==> src/rtl/alu_seq.sv <==
`default_nettype none
`timescale 1ns/1ps
// +----------------------------------------------------------------------+
// | Module      : alu_seq                                                |
// | Description : Accumulator/flag sequencer in front of the 8-bit ALU.  |
// |               Accepts one command per valid/ready handshake, drives  |
// |               the ALU from registered state and writes the result    |
// |               and flags back into A and F. LDA/STC/CMC run locally.  |
// | Revision    : 1.0 - initial release                                  |
// +----------------------------------------------------------------------+
module alu_seq #(
    parameter int DATASIZE = 8,
    parameter int CARRY_F  = 0
) (
    input  logic                clk,
    input  logic                rst,
    input  logic                cmd_valid,
    input  logic [2:0]          cmd,
    input  logic [DATASIZE-1:0] cmd_data,
    output logic                cmd_ready,
    output logic                done,
    output logic [DATASIZE-1:0] acc,
    output logic [DATASIZE-1:0] flags,
    output logic [1:0]          alu_op,
    output logic [DATASIZE-1:0] alu_a,
    output logic [DATASIZE-1:0] alu_b,
    output logic [DATASIZE-1:0] alu_f,
    input  logic [DATASIZE-1:0] alu_r,
    input  logic [DATASIZE-1:0] alu_fo
);

    // Command codes
    localparam logic [2:0] c_ADC = 3'b000;
    localparam logic [2:0] c_ACI = 3'b001;
    localparam logic [2:0] c_SBB = 3'b010;
    localparam logic [2:0] c_ANA = 3'b011;
    localparam logic [2:0] c_CMP = 3'b100;
    localparam logic [2:0] c_LDA = 3'b101;
    localparam logic [2:0] c_STC = 3'b110;
    localparam logic [2:0] c_CMC = 3'b111;

    // ALU operation codes
    localparam logic [1:0] c_OP_ADD = 2'b00;
    localparam logic [1:0] c_OP_SBB = 2'b01;
    localparam logic [1:0] c_OP_AND = 2'b10;
    localparam logic [1:0] c_OP_CMP = 2'b11;

    // Sequencer states
    localparam logic [1:0] c_S_IDLE = 2'd0;
    localparam logic [1:0] c_S_EXEC = 2'd1;
    localparam logic [1:0] c_S_DONE = 2'd2;

    logic [1:0]          r_state;
    logic [1:0]          w_state_nxt;
    logic [DATASIZE-1:0] r_acc;
    logic [DATASIZE-1:0] r_flags;
    logic [DATASIZE-1:0] r_tmp;
    logic [2:0]          r_cmd_q;
    logic                w_cmd_ready;
    logic                w_done;
    logic                w_accept;
    logic [1:0]          w_alu_op;

    assign w_accept = cmd_valid & w_cmd_ready;

    // State register
    always_ff @(posedge clk or posedge rst) begin
        if (rst) begin
            r_state <= c_S_IDLE;
        end else begin
            r_state <= w_state_nxt;
        end
    end

    // Next-state and state-decoded handshake outputs
    always_comb begin
        w_state_nxt = r_state;
        w_cmd_ready = 1'b0;
        w_done      = 1'b0;
        case (r_state)
            c_S_IDLE: begin
                w_cmd_ready = 1'b1;
                if (cmd_valid) begin
                    w_state_nxt = c_S_EXEC;
                end
            end
            c_S_EXEC: begin
                w_state_nxt = c_S_DONE;
            end
            c_S_DONE: begin
                w_done      = 1'b1;
                w_state_nxt = c_S_IDLE;
            end
            default: begin
                w_state_nxt = c_S_IDLE;
            end
        endcase
    end

    // Command/operand capture on accept; write-back at the closing edge of EXEC
    always_ff @(posedge clk or posedge rst) begin
        if (rst) begin
            r_cmd_q <= 3'b000;
            r_tmp   <= '0;
            r_acc   <= '0;
            r_flags <= '0;
        end else begin
            if (w_accept) begin
                r_cmd_q <= cmd;
                r_tmp   <= cmd_data;
            end
            if (r_state == c_S_EXEC) begin
                case (r_cmd_q)
                    c_ADC, c_ACI, c_SBB, c_ANA: begin
                        r_acc   <= alu_r;
                        r_flags <= alu_fo;
                    end
                    c_CMP: begin
                        r_flags <= alu_fo;
                    end
                    c_LDA: begin
                        r_acc <= r_tmp;
                    end
                    c_STC: begin
                        r_flags[CARRY_F] <= 1'b1;
                    end
                    c_CMC: begin
                        r_flags[CARRY_F] <= ~r_flags[CARRY_F];
                    end
                    default: begin
                        r_acc <= r_acc;
                    end
                endcase
            end
        end
    end

    // ALU opcode decoded straight from the latched command
    always_comb begin
        w_alu_op = c_OP_ADD;
        case (r_cmd_q)
            c_ADC, c_ACI: w_alu_op = c_OP_ADD;
            c_SBB:        w_alu_op = c_OP_SBB;
            c_ANA:        w_alu_op = c_OP_AND;
            c_CMP:        w_alu_op = c_OP_CMP;
            default:      w_alu_op = c_OP_ADD;
        endcase
    end

    assign cmd_ready = w_cmd_ready;
    assign done      = w_done;
    assign acc       = r_acc;
    assign flags     = r_flags;
    assign alu_op    = w_alu_op;
    assign alu_a     = r_acc;
    assign alu_b     = r_tmp;
    assign alu_f     = r_flags;

endmodule
`default_nettype wire

==> config.mk <==
export PLATFORM = asap7
export DESIGN_NAME = alu_seq
export DESIGN_NICKNAME = d
export VERILOG_FILES = /design/src/rtl/alu_seq.sv
export SDC_FILE = /design/constraint.sdc
export NUM_CORES = 1
export LEC_CHECK = 0
export BUFFER_PORTS_ARGS = -buffer_cell BUFx4_ASAP7_75t_R
export CAP_MARGIN = 10
export CORE_MARGIN = 1
export CORE_UTILIZATION = 34
export CORNER = BC
export DETAILED_ROUTE_END_ITERATION = 16
export PLACE_DENSITY_LB_ADDON = 0.25
export SYNTH_ARGS = -nofsm -noshare
export SYNTH_HDL_FRONTEND = slang
export SYNTH_SLANG_ARGS = --single-unit
==> constraint.sdc <==
# times in ps, capacitances in fF
create_clock -name clk -period 329 [get_ports clk]
set_clock_uncertainty 5 [all_clocks]
set_input_delay 32.9 -clock clk [delete_from_list [all_inputs] [get_ports clk]]
set_output_delay 32.9 -clock clk [all_outputs]
set_load 3 [all_outputs]
==> qor.yml <==
outcome: "finished, final reports clean"
portBuffers: 73
dieArea_sq_um: 103.2
worstSkewPairLatency_ps: 36
worstPathCellList: "XOR2x2 -> AND2x2 -> BUFx4"
cts_buffers: 5
multiInputGateArea_sq_um: 7.859
drive_above_1_share_pct: 41.57
crit_family: "flip-flops"
place_ws_ps: 127.4
seqCellArea_sq_um: 10.99
cpPeakStageDelay_ps: 81
path_class: "reg -> out"
cts.sinks: 29
powerDensity_nw_per_um2: 23910
cts.repair.resized: 0
coreArea_sq_um: 63.42
cts_buffer_depth: 2
area_delta_synth_final_pct: 38.96
rsz0062_at_grt: "false"
worst_slew_pin_slew_ps: 174.1
grt_pass1_vias: 1628
switching_share_pct: 37.89
maxCapViolCount: 0
setup_viol: 0
setup_tns_ps: 0
min_path_cells: 2
die-width_um: 10.16
yosysUniqueCellTypes: 20
cts_root_buf: "BUFx2"
clkTransAtPathRegs_ps: 20
drt-pass1-iter-count: 2
start_util_pct: 35.70
die_height_um: 10.16
path_max_fanout: 16
endpoint_kind: "output port"
drtIter0Drc: 47
place.gp.congestion: 0.5196
cts_tree: "done"
p_sw_w: 0.0002850
p_int_w: 0.0004671
critPathSlowestCell: "DFFASRHQNx1"
avgSynthCellArea_sq_um: 0.1316
critPathArrivalTime_ps: 189
ys_ff_latch: 29
gr-total-overflow: 0
drcViolationCount: 0
clkPwrFrac_pct: 10.0
ys_seq_area_share_pct: 48.55
seqPwrFrac_pct: 34.3
slew_headroom_pct: 45.60
fin_nets: 284
vias_per_cell: 5.409
dr_total_vias: 1693
rows: 29
cp-start-kind: "register"
finalWirelength_um: 469
detail-route-antenna-nets: 0
ioPinCount: 74
postCtsSetupRepairBufs: 0
hold_buffers: 0
syn_inst: 172
period_minus_slack_ps: 226.9
hold_viol_final: 0
crit_buf_inv: 1
p_comb_share_pct: 55.6
diodes: 0
yosys_warnings: 1
fin_crit_sh_pct: 68.97
h-tree-depth: 2
grt_pass1_wl_um: 748
worst_slack_ps: 102.1
grt_max_degree: 30
mappedNetlistArea_sq_um: 22.64
crit_cells: 3
num-fill-cells: 362
grt_usage_pct: 5.835
drv_slew: 0
critPathRequiredTime_ps: 291
r2r_cells: 4
timing.fmax_ghz: 4.407
hp-class: "in -> reg"
p_leak_nw: 17.08
vdd_drop_max_uv: 3331
wl_per_cell_um: 1.498
hpwl_um: 372
-- metal layers --
| metal | GRT usage, % | wire length, um | vias up |
|---|---|---|---|
| M7 | 0 | 0 | - |
| M6 | 0 | 0 | 0 |
| M5 | 2.645 | 31 | 0 |
| M4 | 4.230 | 61 | 38 |
| M3 | 10.15 | 201 | 114 |
| M2 | 12.03 | 174 | 876 |
| M1 | - | - | 665 |
-- synthesized netlist by cell type --
| library cell | count | area share [%] |
|---|---|---|
| AND2x2 | 3 | 1.2 |
| INVx1 | 37 | 7.1 |
| DFFASRHQNx1 | 29 | 49 |
| BUFx3 | 1 | 0.39 |
| OA211x2 | 1 | 0.52 |
| NOR2x1 | 3 | 1.2 |
| AOI21x1 | 9 | 4.6 |
| NAND2x1 | 10 | 3.9 |
| AO32x1 | 8 | 4.1 |
| BUFx6f | 3 | 1.9 |
| TIEHIx1 | 1 | 0.19 |
| XOR2x2 | 1 | 0.71 |
| OR3x1 | 1 | 0.39 |
| AND3x1 | 9 | 3.5 |
| NAND2x2 | 1 | 0.64 |
| OR5x1 | 1 | 0.52 |
| OA21x2 | 18 | 8.1 |
| AO21x1 | 13 | 5.0 |
| OR2x2 | 1 | 0.39 |
| BUFx2 | 22 | 7.1 |
-- flip-flops by register name, indices dropped and copies added, names as in the netlist --
name     count
alu_f        8
r_cmd_q      3
r_state      2
alu_b        8
acc          8
-- cells in the final DEF, fill, tap and decap left out --
cell	instances
AO32x1	8
OA21x2	18
XOR2x2	1
AND3x1	9
OR5x1	1
AND2x2	3
DFFASRHQNx1	29
AOI21x1	9
BUFx4	73
TIEHIx1	29
INVx1	37
OA211x2	1
OR2x2	1
AO21x1	13
NAND2x2	1
NAND2x1	10
NOR2x1	3
OR3x1	1
BUFx2	8
-- cell families (layout without fill, tap and decap cells) --
| group | count (synthesis) | count (layout) | share of synthesized area [%] |
|---|---|---|---|
| simple gates | 29 | 29 | 11.59 |
| flops | 29 | 29 | 48.55 |
| xor+xnor | 1 | 1 | 0.7083 |
| compound gates | 49 | 49 | 22.41 |
| other cells | 1 | 29 | 0.1932 |
| buf+inv | 63 | 118 | 16.55 |
-- area by class of cell --
| class | instances | area share (%) |
|---|---|---|
| Clock buffer | 8 | 1.854 |
| Inverter | 37 | 5.144 |
| Multi-Input combinational cell | 79 | 24.98 |
| Sequential cell | 29 | 34.94 |
| Tap cell | 58 | 5.375 |
| Tie cell | 29 | 4.032 |
| Timing Repair Buffer | 73 | 23.68 |
-- worst register-to-register path, stage by stage (launching register included) --
cell	delay, ps
DFFASRHQNx1	81
AOI21x1	13
OR3x1	55
NAND2x1	22
OA21x2	18
-- through the flow --
| stage | util, % | power, W | hold WS (ps) | area, sq um | std cells |
|---|---|---|---|---|---|
| 4_1_cts | 49.61 | 0.0007595 | 8.214 | 31.46 | 313 |
| 6_report | 49.61 | 0.0007521 | 8.903 | 31.46 | 313 |
| 3_3_place_gp | 48.69 | 0.0006823 | 34.90 | 30.88 | 305 |
| 2_1_floorplan | - | 0.0005438 | 32.78 | 23.87 | 200 |
| 5_1_grt | 49.61 | 0.0007804 | 6.482 | 31.46 | 313 |
| 3_5_place_dp | 48.69 | 0.0006857 | 34.97 | 30.88 | 305 |
-- power groups by stage --
| stage | registers [W] | logic [W] | clock network, W |
|---|---|---|---|
| floorplan | 0.000248 | 0.000295 | 0 |
| global placement | 0.000263 | 0.000420 | 0 |
| detailed placement | 0.000263 | 0.000422 | 0 |
| CTS | 0.000259 | 0.000423 | 0.0000770 |
| global route | 0.000263 | 0.000437 | 0.0000808 |
| finish | 0.000258 | 0.000418 | 0.0000755 |
-- worst paths after layout --
path                                        startpoint  slack, ps              endpoint
worst max-delay path            r_cmd_q[1]$_DFFE_PP0P_        102             alu_op[0]
worst min-delay path                       cmd_data[4]          9  alu_b[4]$_DFFE_PP0P_
worst max register to register  r_cmd_q[1]$_DFFE_PP0P_        122  alu_f[4]$_DFFE_PP0P_
worst min register to register      acc[6]$_DFFE_PP0P_         34    acc[6]$_DFFE_PP0P_
max in group asynchronous                          rst        253  alu_b[2]$_DFFE_PP0P_
min in group asynchronous                          rst         42    acc[6]$_DFFE_PP0P_
(Power assumes the default switching activity.)
